==> config.mk <==
export PLATFORM = asap7
export DESIGN_NAME = idex_ctrl_pipe_flat
export DESIGN_NICKNAME = d
export VERILOG_FILES = /design/src/rtl/idex_ctrl_pipe_if.sv /design/src/rtl/idex_ctrl_pipe.sv /design/src/flat_wrapper.sv
export SDC_FILE = /design/constraint.sdc
export NUM_CORES = 1
export LEC_CHECK = 0
export BUFFER_PORTS_ARGS = -buffer_cell BUFx4_ASAP7_75t_R
export CORE_MARGIN = 1
export CORE_UTILIZATION = 56
export CORNER = WC
export DETAILED_ROUTE_END_ITERATION = 12
export GPL_TIMING_DRIVEN = 0
export PLACE_DENSITY = 0.86
export SETUP_SLACK_MARGIN = 5.0
export SLEW_MARGIN = 25
export SYNTH_ARGS = -nofsm -noshare
export SYNTH_HDL_FRONTEND = slang
export SYNTH_SLANG_ARGS = --single-unit
==> constraint.sdc <==
# times in ps, capacitances in fF
create_clock -name clk -period 860 [get_ports clk]
set_input_delay 172 -clock clk [delete_from_list [all_inputs] [get_ports clk]]
set_output_delay 172 -clock clk [all_outputs]
set_load 5 [all_outputs]
==> src/rtl/idex_ctrl_pipe_if.sv <==
// ID/EX control bundle: ID-side fields (_d) and hazard controls in, registered EX copies (_e) and status out.
interface idex_ctrl_pipe_if #(
  parameter int RFIDX_WIDTH = 5,
  parameter int CNT_WIDTH   = 16
);
  logic                   valid_d,     valid_e;
  logic [3:0]             aluctrl_d,   aluctrl_e;
  logic [2:0]             aluctrl1_d,  aluctrl1_e;
  logic [1:0]             alusrca_d,   alusrca_e;
  logic                   alusrcb_d,   alusrcb_e;
  logic                   memwrite_d,  memwrite_e;
  logic                   lunsigned_d, lunsigned_e;
  logic                   j_d,         j_e;
  logic                   btype_d,     btype_e;
  logic                   memtoreg_d,  memtoreg_e;
  logic                   regwrite_d,  regwrite_e;
  logic [1:0]             lwhb_d,      lwhb_e;
  logic [1:0]             swhb_d,      swhb_e;
  logic [RFIDX_WIDTH-1:0] rd_d,        rd_e;
  logic [RFIDX_WIDTH-1:0] rs1_d,       rs1_e;
  logic [RFIDX_WIDTH-1:0] rs2_d,       rs2_e;
  logic                   use_rs1_d,   use_rs1_e;
  logic                   use_rs2_d,   use_rs2_e;
  logic                   flush_e;
  logic                   stall_ext;
  logic                   stall_d;
  logic [CNT_WIDTH-1:0]   bubble_cnt;

  modport master (
    output valid_d, aluctrl_d, aluctrl1_d, alusrca_d, alusrcb_d, memwrite_d,
           lunsigned_d, j_d, btype_d, memtoreg_d, regwrite_d, lwhb_d, swhb_d,
           rd_d, rs1_d, rs2_d, use_rs1_d, use_rs2_d, flush_e, stall_ext,
    input  valid_e, aluctrl_e, aluctrl1_e, alusrca_e, alusrcb_e, memwrite_e,
           lunsigned_e, j_e, btype_e, memtoreg_e, regwrite_e, lwhb_e, swhb_e,
           rd_e, rs1_e, rs2_e, use_rs1_e, use_rs2_e, stall_d, bubble_cnt
  );

  modport slave (
    input  valid_d, aluctrl_d, aluctrl1_d, alusrca_d, alusrcb_d, memwrite_d,
           lunsigned_d, j_d, btype_d, memtoreg_d, regwrite_d, lwhb_d, swhb_d,
           rd_d, rs1_d, rs2_d, use_rs1_d, use_rs2_d, flush_e, stall_ext,
    output valid_e, aluctrl_e, aluctrl1_e, alusrca_e, alusrcb_e, memwrite_e,
           lunsigned_e, j_e, btype_e, memtoreg_e, regwrite_e, lwhb_e, swhb_e,
           rd_e, rs1_e, rs2_e, use_rs1_e, use_rs2_e, stall_d, bubble_cnt
  );
endinterface

==> src/rtl/idex_ctrl_pipe.sv <==
// ID/EX control pipeline register with load-use hazard detection, flush bubbles
// and a saturating bubble counter.
module idex_ctrl_pipe #(
  parameter int RFIDX_WIDTH = 5,
  parameter int CNT_WIDTH   = 16
) (
  input  logic            clk,
  input  logic            reset,
  idex_ctrl_pipe_if.slave bus
);

  typedef struct packed {
    logic [3:0]             aluctrl;
    logic [2:0]             aluctrl1;
    logic [1:0]             alusrca;
    logic                   alusrcb;
    logic                   memwrite;
    logic                   lunsigned;
    logic                   j;
    logic                   btype;
    logic                   memtoreg;
    logic                   regwrite;
    logic [1:0]             lwhb;
    logic [1:0]             swhb;
    logic                   use_rs1;
    logic                   use_rs2;
    logic [RFIDX_WIDTH-1:0] rd;
    logic [RFIDX_WIDTH-1:0] rs1;
    logic [RFIDX_WIDTH-1:0] rs2;
  } ctrl_t;

  ctrl_t                r_ex_p1;
  logic                 r_vld_p1;
  logic [CNT_WIDTH-1:0] r_bubble_cnt;
  logic                 r_post_rst;
  ctrl_t                w_cap;
  logic                 w_lu_hazard;
  logic                 w_bubble;

  function automatic logic [CNT_WIDTH-1:0] sat_inc(input logic [CNT_WIDTH-1:0] v);
    return (&v) ? v : v + {{(CNT_WIDTH-1){1'b0}}, 1'b1};
  endfunction

  always_comb begin
    w_cap           = '0;
    w_cap.rd        = bus.rd_d;
    w_cap.rs1       = bus.rs1_d;
    w_cap.rs2       = bus.rs2_d;
    // An empty ID slot carries its indices but never any control that could retire.
    if (bus.valid_d) begin
      w_cap.aluctrl   = bus.aluctrl_d;
      w_cap.aluctrl1  = bus.aluctrl1_d;
      w_cap.alusrca   = bus.alusrca_d;
      w_cap.alusrcb   = bus.alusrcb_d;
      w_cap.memwrite  = bus.memwrite_d;
      w_cap.lunsigned = bus.lunsigned_d;
      w_cap.j         = bus.j_d;
      w_cap.btype     = bus.btype_d;
      w_cap.memtoreg  = bus.memtoreg_d;
      w_cap.regwrite  = bus.regwrite_d;
      w_cap.lwhb      = bus.lwhb_d;
      w_cap.swhb      = bus.swhb_d;
      w_cap.use_rs1   = bus.use_rs1_d;
      w_cap.use_rs2   = bus.use_rs2_d;
    end
  end

  assign w_lu_hazard = r_vld_p1 & r_ex_p1.memtoreg & (r_ex_p1.rd != '0) & bus.valid_d &
                       ((bus.use_rs1_d & (bus.rs1_d == r_ex_p1.rd)) |
                        (bus.use_rs2_d & (bus.rs2_d == r_ex_p1.rd)));
  assign w_bubble    = bus.flush_e | w_lu_hazard;
  assign bus.stall_d = ~reset & ~r_post_rst &
                       (bus.stall_ext | (w_lu_hazard & ~bus.flush_e));

  // ID -> EX stage boundary
  always_ff @(posedge clk) begin
    if (reset) begin
      r_ex_p1      <= '0;
      r_vld_p1     <= 1'b0;
      r_bubble_cnt <= '0;
      r_post_rst   <= 1'b1;
    end else begin
      r_post_rst <= 1'b0;
      if (!bus.stall_ext) begin
        if (w_bubble) begin
          r_ex_p1      <= '0;
          r_vld_p1     <= 1'b0;
          r_bubble_cnt <= sat_inc(r_bubble_cnt);
        end else begin
          r_ex_p1  <= w_cap;
          r_vld_p1 <= bus.valid_d;
        end
      end
    end
  end

  assign bus.valid_e     = r_vld_p1;
  assign bus.aluctrl_e   = r_ex_p1.aluctrl;
  assign bus.aluctrl1_e  = r_ex_p1.aluctrl1;
  assign bus.alusrca_e   = r_ex_p1.alusrca;
  assign bus.alusrcb_e   = r_ex_p1.alusrcb;
  assign bus.memwrite_e  = r_ex_p1.memwrite;
  assign bus.lunsigned_e = r_ex_p1.lunsigned;
  assign bus.j_e         = r_ex_p1.j;
  assign bus.btype_e     = r_ex_p1.btype;
  assign bus.memtoreg_e  = r_ex_p1.memtoreg;
  assign bus.regwrite_e  = r_ex_p1.regwrite;
  assign bus.lwhb_e      = r_ex_p1.lwhb;
  assign bus.swhb_e      = r_ex_p1.swhb;
  assign bus.use_rs1_e   = r_ex_p1.use_rs1;
  assign bus.use_rs2_e   = r_ex_p1.use_rs2;
  assign bus.rd_e        = r_ex_p1.rd;
  assign bus.rs1_e       = r_ex_p1.rs1;
  assign bus.rs2_e       = r_ex_p1.rs2;
  assign bus.bubble_cnt  = r_bubble_cnt;

endmodule

==> src/flat_wrapper.sv <==
// flat-port wrapper written by rule: the top's interface ports become plain ports
module idex_ctrl_pipe_flat 
#(
  parameter int RFIDX_WIDTH = 5,
  parameter int CNT_WIDTH   = 16
)
  (clk, reset, bus_valid_d, bus_aluctrl_d, bus_aluctrl1_d, bus_alusrca_d, bus_alusrcb_d, bus_memwrite_d, bus_lunsigned_d, bus_j_d, bus_btype_d, bus_memtoreg_d, bus_regwrite_d, bus_lwhb_d, bus_swhb_d, bus_rd_d, bus_rs1_d, bus_rs2_d, bus_use_rs1_d, bus_use_rs2_d, bus_flush_e, bus_stall_ext, bus_valid_e, bus_aluctrl_e, bus_aluctrl1_e, bus_alusrca_e, bus_alusrcb_e, bus_memwrite_e, bus_lunsigned_e, bus_j_e, bus_btype_e, bus_memtoreg_e, bus_regwrite_e, bus_lwhb_e, bus_swhb_e, bus_rd_e, bus_rs1_e, bus_rs2_e, bus_use_rs1_e, bus_use_rs2_e, bus_stall_d, bus_bubble_cnt);
  idex_ctrl_pipe_if #(.RFIDX_WIDTH(RFIDX_WIDTH), .CNT_WIDTH(CNT_WIDTH)) bus_i ();
  input  logic clk;
  input  logic reset;
  input wire logic [$bits(bus_i.valid_d)-1:0] bus_valid_d;
  input wire logic [$bits(bus_i.aluctrl_d)-1:0] bus_aluctrl_d;
  input wire logic [$bits(bus_i.aluctrl1_d)-1:0] bus_aluctrl1_d;
  input wire logic [$bits(bus_i.alusrca_d)-1:0] bus_alusrca_d;
  input wire logic [$bits(bus_i.alusrcb_d)-1:0] bus_alusrcb_d;
  input wire logic [$bits(bus_i.memwrite_d)-1:0] bus_memwrite_d;
  input wire logic [$bits(bus_i.lunsigned_d)-1:0] bus_lunsigned_d;
  input wire logic [$bits(bus_i.j_d)-1:0] bus_j_d;
  input wire logic [$bits(bus_i.btype_d)-1:0] bus_btype_d;
  input wire logic [$bits(bus_i.memtoreg_d)-1:0] bus_memtoreg_d;
  input wire logic [$bits(bus_i.regwrite_d)-1:0] bus_regwrite_d;
  input wire logic [$bits(bus_i.lwhb_d)-1:0] bus_lwhb_d;
  input wire logic [$bits(bus_i.swhb_d)-1:0] bus_swhb_d;
  input wire logic [$bits(bus_i.rd_d)-1:0] bus_rd_d;
  input wire logic [$bits(bus_i.rs1_d)-1:0] bus_rs1_d;
  input wire logic [$bits(bus_i.rs2_d)-1:0] bus_rs2_d;
  input wire logic [$bits(bus_i.use_rs1_d)-1:0] bus_use_rs1_d;
  input wire logic [$bits(bus_i.use_rs2_d)-1:0] bus_use_rs2_d;
  input wire logic [$bits(bus_i.flush_e)-1:0] bus_flush_e;
  input wire logic [$bits(bus_i.stall_ext)-1:0] bus_stall_ext;
  output wire logic [$bits(bus_i.valid_e)-1:0] bus_valid_e;
  output wire logic [$bits(bus_i.aluctrl_e)-1:0] bus_aluctrl_e;
  output wire logic [$bits(bus_i.aluctrl1_e)-1:0] bus_aluctrl1_e;
  output wire logic [$bits(bus_i.alusrca_e)-1:0] bus_alusrca_e;
  output wire logic [$bits(bus_i.alusrcb_e)-1:0] bus_alusrcb_e;
  output wire logic [$bits(bus_i.memwrite_e)-1:0] bus_memwrite_e;
  output wire logic [$bits(bus_i.lunsigned_e)-1:0] bus_lunsigned_e;
  output wire logic [$bits(bus_i.j_e)-1:0] bus_j_e;
  output wire logic [$bits(bus_i.btype_e)-1:0] bus_btype_e;
  output wire logic [$bits(bus_i.memtoreg_e)-1:0] bus_memtoreg_e;
  output wire logic [$bits(bus_i.regwrite_e)-1:0] bus_regwrite_e;
  output wire logic [$bits(bus_i.lwhb_e)-1:0] bus_lwhb_e;
  output wire logic [$bits(bus_i.swhb_e)-1:0] bus_swhb_e;
  output wire logic [$bits(bus_i.rd_e)-1:0] bus_rd_e;
  output wire logic [$bits(bus_i.rs1_e)-1:0] bus_rs1_e;
  output wire logic [$bits(bus_i.rs2_e)-1:0] bus_rs2_e;
  output wire logic [$bits(bus_i.use_rs1_e)-1:0] bus_use_rs1_e;
  output wire logic [$bits(bus_i.use_rs2_e)-1:0] bus_use_rs2_e;
  output wire logic [$bits(bus_i.stall_d)-1:0] bus_stall_d;
  output wire logic [$bits(bus_i.bubble_cnt)-1:0] bus_bubble_cnt;
  assign bus_i.valid_d = bus_valid_d;
  assign bus_i.aluctrl_d = bus_aluctrl_d;
  assign bus_i.aluctrl1_d = bus_aluctrl1_d;
  assign bus_i.alusrca_d = bus_alusrca_d;
  assign bus_i.alusrcb_d = bus_alusrcb_d;
  assign bus_i.memwrite_d = bus_memwrite_d;
  assign bus_i.lunsigned_d = bus_lunsigned_d;
  assign bus_i.j_d = bus_j_d;
  assign bus_i.btype_d = bus_btype_d;
  assign bus_i.memtoreg_d = bus_memtoreg_d;
  assign bus_i.regwrite_d = bus_regwrite_d;
  assign bus_i.lwhb_d = bus_lwhb_d;
  assign bus_i.swhb_d = bus_swhb_d;
  assign bus_i.rd_d = bus_rd_d;
  assign bus_i.rs1_d = bus_rs1_d;
  assign bus_i.rs2_d = bus_rs2_d;
  assign bus_i.use_rs1_d = bus_use_rs1_d;
  assign bus_i.use_rs2_d = bus_use_rs2_d;
  assign bus_i.flush_e = bus_flush_e;
  assign bus_i.stall_ext = bus_stall_ext;
  assign bus_valid_e = bus_i.valid_e;
  assign bus_aluctrl_e = bus_i.aluctrl_e;
  assign bus_aluctrl1_e = bus_i.aluctrl1_e;
  assign bus_alusrca_e = bus_i.alusrca_e;
  assign bus_alusrcb_e = bus_i.alusrcb_e;
  assign bus_memwrite_e = bus_i.memwrite_e;
  assign bus_lunsigned_e = bus_i.lunsigned_e;
  assign bus_j_e = bus_i.j_e;
  assign bus_btype_e = bus_i.btype_e;
  assign bus_memtoreg_e = bus_i.memtoreg_e;
  assign bus_regwrite_e = bus_i.regwrite_e;
  assign bus_lwhb_e = bus_i.lwhb_e;
  assign bus_swhb_e = bus_i.swhb_e;
  assign bus_rd_e = bus_i.rd_e;
  assign bus_rs1_e = bus_i.rs1_e;
  assign bus_rs2_e = bus_i.rs2_e;
  assign bus_use_rs1_e = bus_i.use_rs1_e;
  assign bus_use_rs2_e = bus_i.use_rs2_e;
  assign bus_stall_d = bus_i.stall_d;
  assign bus_bubble_cnt = bus_i.bubble_cnt;
  idex_ctrl_pipe #(.RFIDX_WIDTH(RFIDX_WIDTH), .CNT_WIDTH(CNT_WIDTH)) u_core (.clk(clk), .reset(reset), .bus(bus_i));
endmodule
==> asap7_excerpts/config.mk <==
# From asap7/config.mk (excerpt)
# A value set with ?= is a default, which the design's own settings replace.
export DONT_USE_CELLS          = *x1p*_ASAP7* *xp*_ASAP7*
export DONT_USE_CELLS          += SDF* ICG*
export IO_PLACER_H             ?= M4
export IO_PLACER_V             ?= M5
export MIN_ROUTING_LAYER       ?= M2
export MIN_CLK_ROUTING_LAYER   ?= M4
export MAX_ROUTING_LAYER       ?= M7
==> asap7_excerpts/tech.lef <==
# From asap7/lef/asap7_tech_1x_201209.lef (excerpt)
LAYER M1
  TYPE ROUTING ;
  DIRECTION VERTICAL ;
  PITCH 0.036 ;
  WIDTH 0.018 ;
END M1
LAYER M2
  TYPE ROUTING ;
  DIRECTION HORIZONTAL ;
  WIDTH 0.018 ;
  PITCH 0.045 0.036 ;
END M2
LAYER M3
  TYPE ROUTING ;
  DIRECTION VERTICAL ;
  PITCH 0.036 ;
  WIDTH 0.018 ;
END M3
LAYER M4
  TYPE ROUTING ;
  DIRECTION HORIZONTAL ;
  PITCH 0.048 ;
  WIDTH 0.024 ;
END M4
LAYER M5
  TYPE ROUTING ;
  DIRECTION VERTICAL ;
  PITCH 0.048 ;
  WIDTH 0.024 ;
END M5
LAYER M6
  TYPE ROUTING ;
  DIRECTION HORIZONTAL ;
  PITCH 0.064 ;
  WIDTH 0.032 ;
END M6
LAYER M7
  TYPE ROUTING ;
  DIRECTION VERTICAL ;
  PITCH 0.064 ;
  WIDTH 0.032 ;
  TYPE ROUTING ;
  DIRECTION VERTICAL ;
END M7
# From asap7/lef/asap7sc7p5t_28_R_1x_220121a.lef (excerpt)
SITE asap7sc7p5t
  CLASS CORE ;
  SIZE 0.054 BY 0.270 ;
END asap7sc7p5t
==> asap7_excerpts/setRC.tcl <==
# From asap7/setRC.tcl (excerpt)
# kohm/um and fF/um, for estimates until the routed wires are extracted.
set_layer_rc -layer M2 -resistance 4.62311E-02 -capacitance 1.84542E-01
set_layer_rc -layer M3 -resistance 3.63251E-02 -capacitance 1.53955E-01
set_layer_rc -layer M4 -resistance 2.03083E-02 -capacitance 1.89434E-01
set_layer_rc -layer M5 -resistance 1.93005E-02 -capacitance 1.71593E-01
set_layer_rc -layer M6 -resistance 1.18619E-02 -capacitance 1.76146E-01
set_layer_rc -layer M7 -resistance 1.25311E-02 -capacitance 1.47030E-01
set_wire_rc -signal -resistance 3.23151E-02 -capacitance 1.73323E-01
set_wire_rc -clock -resistance 5.13971E-02 -capacitance 1.44549E-01
==> asap7_excerpts/cells.lib <==
/* Parts of the Liberty data used for synthesis and timing (excerpt, values as in the source).
   Cells: for some kinds of gate, the type with the most total area after synthesis. It also covers
   part of the worst setup path after layout. Some of that path's arcs have their delay table, in
   full. Where several tables fit an arc's edges, the slowest sets its delay; tables that set no
   delay on this path are left out. Further tables are examples, with their first few index points
   only. All files have the units and conditions of the first. Everything else is left out. */
/* asap7/lib/NLDM/asap7sc7p5t_AO_RVT_SS_nldm_211120.lib.gz */
library (asap7sc7p5t_AO_RVT_SS_nldm_211120) {
  delay_model : table_lookup;
  capacitive_load_unit (1,ff);
  leakage_power_unit : "1pW";
  time_unit : "1ps";
  voltage_unit : "1V";
  input_threshold_pct_fall : 50;
  input_threshold_pct_rise : 50;
  nom_temperature : 100;
  nom_voltage : 0.63;
  output_threshold_pct_fall : 50;
  output_threshold_pct_rise : 50;
  slew_lower_threshold_pct_fall : 10;
  slew_lower_threshold_pct_rise : 10;
  slew_upper_threshold_pct_fall : 90;
  slew_upper_threshold_pct_rise : 90;
  operating_conditions (PVT_0P63V_100C) {
    process : 1;
    temperature : 100;
    voltage : 0.63;
  }
  lu_table_template (delay_template_7x7_x1) {
    variable_1 : input_net_transition;
    variable_2 : total_output_net_capacitance;
  }
  cell (AO32x1_ASAP7_75t_R) {
    area : 0.11664;
    leakage_power () {
      value : 1602.66;
    }
    pin (Y) {
      direction : output;
      function : "(A1 * A2 * A3) + (B1 * B2)";
    }
    pin (A1) {
      direction : input;
      capacitance : 0.466978;
      rise_capacitance : 0.464106;
      fall_capacitance : 0.466978;
    }
    pin (A2) {
      direction : input;
      capacitance : 0.382854;
      rise_capacitance : 0.382854;
      fall_capacitance : 0.380172;
    }
    pin (A3) {
      direction : input;
      capacitance : 0.431154;
      rise_capacitance : 0.431154;
      fall_capacitance : 0.427334;
    }
    pin (B1) {
      direction : input;
      capacitance : 0.415392;
      rise_capacitance : 0.415392;
      fall_capacitance : 0.415157;
    }
    pin (B2) {
      direction : input;
      capacitance : 0.373094;
      rise_capacitance : 0.373094;
      fall_capacitance : 0.368904;
    }
  }
  cell (AOI22x1_ASAP7_75t_R) {
    area : 0.1458;
    pin (Y) {
      direction : output;
      function : "(!A1 * !B1) + (!A1 * !B2) + (!A2 * !B1) + (!A2 * !B2)";
      timing () {
        related_pin : "B1";
        timing_sense : negative_unate;
        timing_type : combinational;
        when : "(!A1 * !A2 * B2)";
        cell_fall (delay_template_7x7_x1) {
          index_1 ("5, 10, 20, 40, 80, 160, 320");
          index_2 ("0.72, 1.44, 2.88, 5.76, 11.52, 23.04, 46.08");
          values ( \
            "12.7066, 15.916, 22.2478, 34.8473, 59.9765, 110.196, 210.526", \
            "14.0666, 17.2714, 23.6393, 36.2479, 61.3982, 111.586, 211.92", \
            "16.7163, 19.9319, 26.2846, 38.9414, 64.1131, 114.227, 214.667", \
            "20.9803, 24.7628, 31.6455, 44.3339, 69.4117, 119.577, 219.983", \
            "27.2258, 32.1011, 40.182, 54.6302, 80.0595, 130.326, 230.624", \
            "36.2821, 42.5535, 53.2312, 71.0579, 100.178, 152.284, 252.52", \
            "48.3464, 56.8725, 71.1335, 94.4469, 130.744, 192.134, 295.679" \
          );
        }
      }
    }
    pin (A1) {
      direction : input;
      capacitance : 0.987656;
      rise_capacitance : 0.987656;
      fall_capacitance : 0.974567;
    }
    pin (A2) {
      direction : input;
      capacitance : 1.12209;
      rise_capacitance : 1.12209;
      fall_capacitance : 1.12164;
    }
    pin (B1) {
      direction : input;
      capacitance : 0.901128;
      rise_capacitance : 0.901128;
      fall_capacitance : 0.89825;
    }
    pin (B2) {
      direction : input;
      capacitance : 1.03835;
      rise_capacitance : 1.02874;
      fall_capacitance : 1.03835;
    }
  }
}
/* asap7/lib/NLDM/asap7sc7p5t_INVBUF_RVT_SS_nldm_220122.lib.gz */
library (asap7sc7p5t_INVBUF_RVT_SS_nldm_211120) {
  cell (BUFx2_ASAP7_75t_R) {
    area : 0.0729;
    leakage_power () {
      value : 1885.9;
    }
    pin (Y) {
      direction : output;
      function : "A";
    }
    pin (A) {
      direction : input;
      capacitance : 0.5065;
      rise_capacitance : 0.5065;
      fall_capacitance : 0.506375;
    }
  }
  cell (INVx1_ASAP7_75t_R) {
    area : 0.04374;
    leakage_power () {
      value : 707.158;
    }
    pin (Y) {
      direction : output;
      function : "!A";
    }
    pin (A) {
      direction : input;
      capacitance : 0.578766;
      rise_capacitance : 0.578766;
      fall_capacitance : 0.578112;
    }
  }
}
/* asap7/lib/NLDM/asap7sc7p5t_SEQ_RVT_SS_nldm_220123.lib */
library (asap7sc7p5t_SEQ_RVT_SS_nldm_220123) {
  power_lut_template (passive_power_template_7x1) {
    variable_1 : input_transition_time;
  }
  cell (DFFHQNx1_ASAP7_75t_R) {
    area : 0.2916;
    leakage_power () {
      value : 3148.24;
    }
    pin (QN) {
      direction : output;
      function : "IQN";
    }
    pin (CLK) {
      direction : input;
      capacitance : 0.446638;
      rise_capacitance : 0.446567;
      fall_capacitance : 0.446638;
      internal_power () {
        when : "(!D * !QN)";
        fall_power (passive_power_template_7x1) {
          index_1 ("5, 10");
          values ( \
            "0.451302, 0.449199" \
          );
        }
      }
    }
    pin (D) {
      direction : input;
      capacitance : 0.524726;
      rise_capacitance : 0.524726;
      fall_capacitance : 0.518657;
    }
    ff (IQN,IQNN) {
      clocked_on : "CLK";
      next_state : "!D";
    }
  }
}
/* asap7/lib/NLDM/asap7sc7p5t_SIMPLE_RVT_SS_nldm_211120.lib.gz */
library (asap7sc7p5t_SIMPLE_RVT_SS_nldm_211120) {
  lu_table_template (delay_template_7x7_x1) {
    variable_1 : input_net_transition;
    variable_2 : total_output_net_capacitance;
  }
  cell (AND4x1_ASAP7_75t_R) {
    area : 0.10206;
    pin (Y) {
      direction : output;
      function : "(A * B * C * D)";
      timing () {
        related_pin : "B";
        timing_sense : positive_unate;
        timing_type : combinational;
        cell_rise (delay_template_7x7_x1) {
          index_1 ("5, 10, 20, 40, 80, 160, 320");
          index_2 ("0.72, 1.44, 2.88, 5.76, 11.52, 23.04, 46.08");
          values ( \
            "41.2075, 47.7128, 58.716, 78.2764, 115.579, 189.352, 336.595", \
            "42.3584, 48.8892, 59.8913, 79.4636, 116.759, 190.543, 337.783", \
            "44.5637, 51.158, 62.1317, 81.7258, 119.025, 192.821, 340.045", \
            "49.3543, 55.7968, 66.75, 86.3224, 123.52, 197.304, 344.544", \
            "57.5649, 64.2542, 75.4826, 95.1994, 132.571, 206.376, 353.638", \
            "70.1957, 77.0123, 88.434, 108.48, 146.364, 220.27, 367.512", \
            "89.2526, 96.5832, 108.334, 128.777, 166.628, 241.102, 388.857" \
          );
        }
      }
    }
    pin (A) {
      direction : input;
      capacitance : 0.553061;
      rise_capacitance : 0.552403;
      fall_capacitance : 0.553061;
    }
    pin (B) {
      direction : input;
      capacitance : 0.510941;
      rise_capacitance : 0.510941;
      fall_capacitance : 0.502132;
    }
    pin (C) {
      direction : input;
      capacitance : 0.507309;
      rise_capacitance : 0.507309;
      fall_capacitance : 0.496968;
    }
    pin (D) {
      direction : input;
      capacitance : 0.526481;
      rise_capacitance : 0.526481;
      fall_capacitance : 0.514802;
    }
  }
}
# Use of the excerpt's cells after synthesis
# synth_cell_usage
lib_cell	n	area_um2
DFFHQNx1	55	16.038
INVx1	60	2.624
AO32x1	22	2.566
BUFx2	34	2.479
AND4x1	2	0.204
AOI22x1	1	0.146
other types (28)	116	13.443
all cells	290	37.500

# Slew, load and delay along the final worst setup path
# With extracted wires. A load is pins plus wire; the timer also models wire resistance, so a delay can differ from the table's value at that load.
# layout_launch
path_kind	register to output
launch_clock_arrival_ps	91.2
# layout_path_arcs
lib_cell	pins	edge_in_out	wire_delay_in_ps	in_slew_ps	fanout	output_load_fF	arc_delay_ps	t_out_ps
DFFHQNx1	CLK->QN	rise->fall	0.0	81.0	4	3.71	118.6	209.8
XOR2x2	A->Y	fall->rise	0.7	64.7	1	0.82	61.6	272.0
AND4x1	B->Y	rise->rise	0.1	16.4	2	1.79	52.9	325.0
AOI22x1	B1->Y	rise->fall	0.2	38.0	2	1.20	23.0	348.2
OR3x1	B->Y	fall->fall	0.1	26.8	1	0.60	46.2	394.5
INVx1	A->Y	fall->rise	0.0	17.3	1	0.50	12.8	407.4
OA211x2	A2->Y	rise->rise	0.0	13.2	1	1.15	38.2	445.6
BUFx2	A->Y	rise->rise	0.2	20.8	1	0.67	27.3	473.1
BUFx4	A->Y	rise->rise	0.1	11.4	1	5.14	40.2	513.4
# layout_capture
arrival_ps	513.9
t_required_ps	688.0
path_slack_ps	174.1

==> results.md <==
Setup path:
- The critical path is of the reg2out type.
- The worst setup path is launched from a flop.
- The maximum fanout along the worst path is 4.
- The depth of the worst register-to-register path is 8.
- The data required time at the worst endpoint is 688 ps.
- The arrival time at the worst endpoint is 514 ps.
- The cell type of the slowest stage on the worst timing path is DFFHQNx1_ASAP7_75t_R.
- The worst setup path is captured at an output port.
- For this run, the slowest stage of the critical path takes 119 ps.
- Walking the worst path, the cells encountered are XOR2x2, AND4x1, AOI22x1, OR3x1, INVx1, OA211x2, BUFx2, BUFx4.

Logic synthesis:
- After synthesis, the mean cell area works out to 0.1293 sq um.
- The share of the Yosys chip area taken by registers is ~43%.
- For this run, the number of Yosys warnings is 1.
- When the netlist entered floorplanning its net count stood at around 330.
- In the post-synthesis netlist, the cell with the most instances is INVx1_ASAP7_75t_R.
- The cell area that synthesis handed to floorplanning was approximately 38 sq um.
- By area the synthesized netlist is led by DFFHQNx1_ASAP7_75t_R 43%, INVx1_ASAP7_75t_R 7.0%, AO32x1_ASAP7_75t_R 6.8%, BUFx2_ASAP7_75t_R 6.6%, AO22x1_ASAP7_75t_R 5.6%.
- The synthesized design spends more area on one cell type than any other, namely DFFHQNx1_ASAP7_75t_R.
- Counting flops and latches in the post-synthesis netlist gives 55.
- Of the post-synthesis cell area, the dominant cell type holds between 40% and 50%.
- The share of synthesized flip-flops with an asynchronous set or reset is 0%.
- The post-synthesis cell type count is 34.
- In the synthesized netlist, the cells that appear most often are 60 x INVx1_ASAP7_75t_R, 55 x DFFHQNx1_ASAP7_75t_R, 34 x BUFx2_ASAP7_75t_R.
- The instance count of the mapped netlist is 290.
- The most used flip-flop cell after synthesis is DFFHQNx1_ASAP7_75t_R.

Floorplanning:
- The region available for standard cell placement spans ~66 sq um.
- The die is 10.18 um wide.
- In this run the core area contains 30 standard-cell rows.
- From bottom edge to top edge, the die measures around 10 um.
- The die covers approximately 100 sq um.
- For this configuration, the core starts out at a cell density of 56.78%.
- For this design the top-level I/O count stands at slightly below 100.

Place:
- Summed over all nets, the half-perimeter wirelength after detailed placement is between 600 and 700 um.
- The placed cell area is ~49 sq um.
- At the end of routability-driven placement, the weighted congestion stood at ~0.54.
- Port buffering added between 90 and 100 buffers.

Pwr:
- For this design the ratio of total power to cell area is approximately 2500 mW/mm^2.
- In this run the static leakage power is between 700 and 800 nW.
- The highest ir drop seen on vdd is around 950 uV.

Timing:
- Setup repair after global routing left no endpoint under its margin.
- The final worst-path cycle share is between 70 and 80%.
- The worst path needs 685.9 ps of the cycle, external delays included.
- The slew of the pin with the lowest slew margin is ~92 ps.
- The final count of pins violating max slew is 0.
- The final-report setup violation count is 0.
- The post-route setup TNS is 0 ps.
- The hold violation count in the final report is 0.
- Headroom to the max-slew limit came out at a little under three quarters.
- On the final layout, the worst clock skew is between 10 and 15 ps.
- For this run, the top clock speed supported by timing is between 1000 and 1500 MHz.

Clock tree:
- The number of gates resized after CTS is 0.
- Hold repair after CTS inserted 0 buffers.
- The clock tree buffer depth is 2.
- The number of clock sinks is 55.
- TritonCTS built the clock tree.
- Counting the buffers created by CTS gives 5.
- The later-pin clock latency in the skew report is between 90 and 100 ps.
- The post-CTS repair timing setup buffer count is 0.
- The clock transition time at the flip-flop clock pins of the worst setup and hold paths is about 81 ps.
- The root buffer cell chosen for the clock tree is BUFx2_ASAP7_75t_R.
- The H-tree was split into 2 levels.

Finish:
- The post-route cell area is 50.49 sq um.
- The net count of the finished layout is between 400 and 500.
- The share of layout cells above drive strength 1 is approximately 50%.
- The number of antenna diodes in the final layout is 0.
- From synthesis to final layout, the design area changed by 34.64%.

Global route:
- The global-route wire length before repair is 1278 um.
- Global routing consumed, on the M4 layer, under 10% of the routing resources.
- Global routing consumed, over all layers together, 9.762% of the routing resources.
- Entering global routing, the biggest net connects 18 pins.
- Global routing consumed, on the M2 layer, approximately 20% of the routing resources.
- Global routing used 18.82% of the available M3 tracks.
- The layer flagged by global routing as most heavily used is M2.
- The number of global-route vias before repair was a little under 3000.
- The total overflow left after global routing is 0.

Min path:
- The tightest min-delay check is of the reg2reg type.
- Counting instances, the worst hold path has a depth of 1.

Routing:
- The total detailed-routing wirelength is between 700 and 800 um.
- Dividing the detail-routed via count by the number of cells gives between 6 and 7.
- The number of remaining DRC errors is 0.
- The first-pass iteration count of the detailed router is 4.
- For this block, the initial DRC count from the detailed router was between 40 and 50.
- The count of vias placed by the detailed router is around 2900.
- The detail route stage leaves a number of antenna-violating nets equal to 0.
- The average routed wire per standard cell is 1.747 um.

Status:
- The flow ran to the end, and the final reports show no timing, DRC or antenna violations.

Flow run:
- Max-cap violations in this run came to 0.
-- sequential cells by signal, summed over array words and instances (netlist names), 2 cells and up --
register and cells:
u_core.bus.aluctrl_e 4, u_core.bus.rs1_e 5, u_core.bus.rd_e 5, u_core.bus.bubble_cnt 16
u_core.bus.rs2_e 5, u_core.bus.alusrca_e 2, u_core.bus.lwhb_e 2, u_core.bus.aluctrl1_e 3
u_core.bus.swhb_e 2
-- path summary, 6_finish.rpt --
path | startpoint | endpoint | slack [ps]
max reg2reg | u_core.bus.rd_e[1] | u_core.bus.lwhb_e[1] | 372
min reg2reg | u_core.bus.bubble_cnt[13] | u_core.bus.bubble_cnt[13] | 85
max | u_core.bus.rd_e[1] | bus_stall_d | 174
min | u_core.bus.bubble_cnt[13] | u_core.bus.bubble_cnt[13] | 85
-- final cells by class --
type                    instances  area [sq um]
clock buffers                   8         1.443
plain buffers                  43         3.587
inverters                      60         2.624
fillers                       330         15.56
repair buffers                 96         9.798
well taps                      60         1.750
flip-flops and latches         55         16.04
multi-input cells             132         15.25
-- routing by layer --
metal	wire [um]	share of wire, %
M7	0	0
M6	0	0
M5	54	6.8
M4	101	13
M3	363	46
M2	273	34
-- worst max-delay path, delay by kind of cell (launching register included) --
| kind | cells | cell delay, ps |
|---|---|---|
| flops | 1 | 119 |
| simple gates | 2 | 99 |
| buf+inv | 3 | 80 |
| xor+xnor | 1 | 62 |
| compound gates | 2 | 61 |
-- report_power, final --
| part | internal, mW | switching, mW |
|---|---|---|
| logic | 0.0101 | 0.00833 |
| registers | 0.0611 | 0.000712 |
| clock network | 0.0269 | 0.0194 |
-- cell usage in the layout (no fill, tap or decap), drive strengths merged --
| cell | netlist | layout |
|---|---|---|
| AND2 | 20 | 20 |
| AND3 | 9 | 9 |
| AND4 | 2 | 2 |
| AND5 | 1 | 1 |
| AO21 | 8 | 8 |
| AO22 | 16 | 16 |
| AO221 | 1 | 1 |
| AO31 | 1 | 1 |
| AO32 | 22 | 22 |
| AOI21 | 3 | 3 |
| AOI211 | 1 | 1 |
| AOI22 | 1 | 1 |
| AOI221 | 1 | 1 |
| BUF | 43 | 147 |
| DFFHQN | 55 | 55 |
| INV | 60 | 60 |
| NAND2 | 2 | 2 |
| NOR2 | 3 | 3 |
| NOR3 | 1 | 1 |
| OA211 | 7 | 7 |
| OA31 | 1 | 1 |
| OAI21 | 3 | 3 |
| OR2 | 4 | 4 |
| OR3 | 6 | 6 |
| OR4 | 7 | 7 |
| OR5 | 1 | 1 |
| XNOR2 | 1 | 1 |
| XOR2 | 10 | 10 |
-- cell families after synthesis --
group                     synth area share, %
AOI/OAI and AO/OA                       21.35
xor gates and xnor gates                4.705
buffers and inverters                   16.56
DFF                                     42.77
and+or+nand+nor                         14.62
-- metrics by stage --
step	total power, mW	instances	utilization (%)	setup slack (ps)	hold slack, ps
after floorplan	0.07527	290	-	267.0	80.63
after global placement	0.08316	446	74.26	190.7	84.41
after detailed placement	0.08335	446	74.26	187.0	84.86
after CTS	0.1275	454	76.45	176.8	85.60
after global routing	0.1303	454	76.45	158.4	83.04
final	0.1273	454	76.45	174.1	84.69
Power figures use the tool's default switching activity.
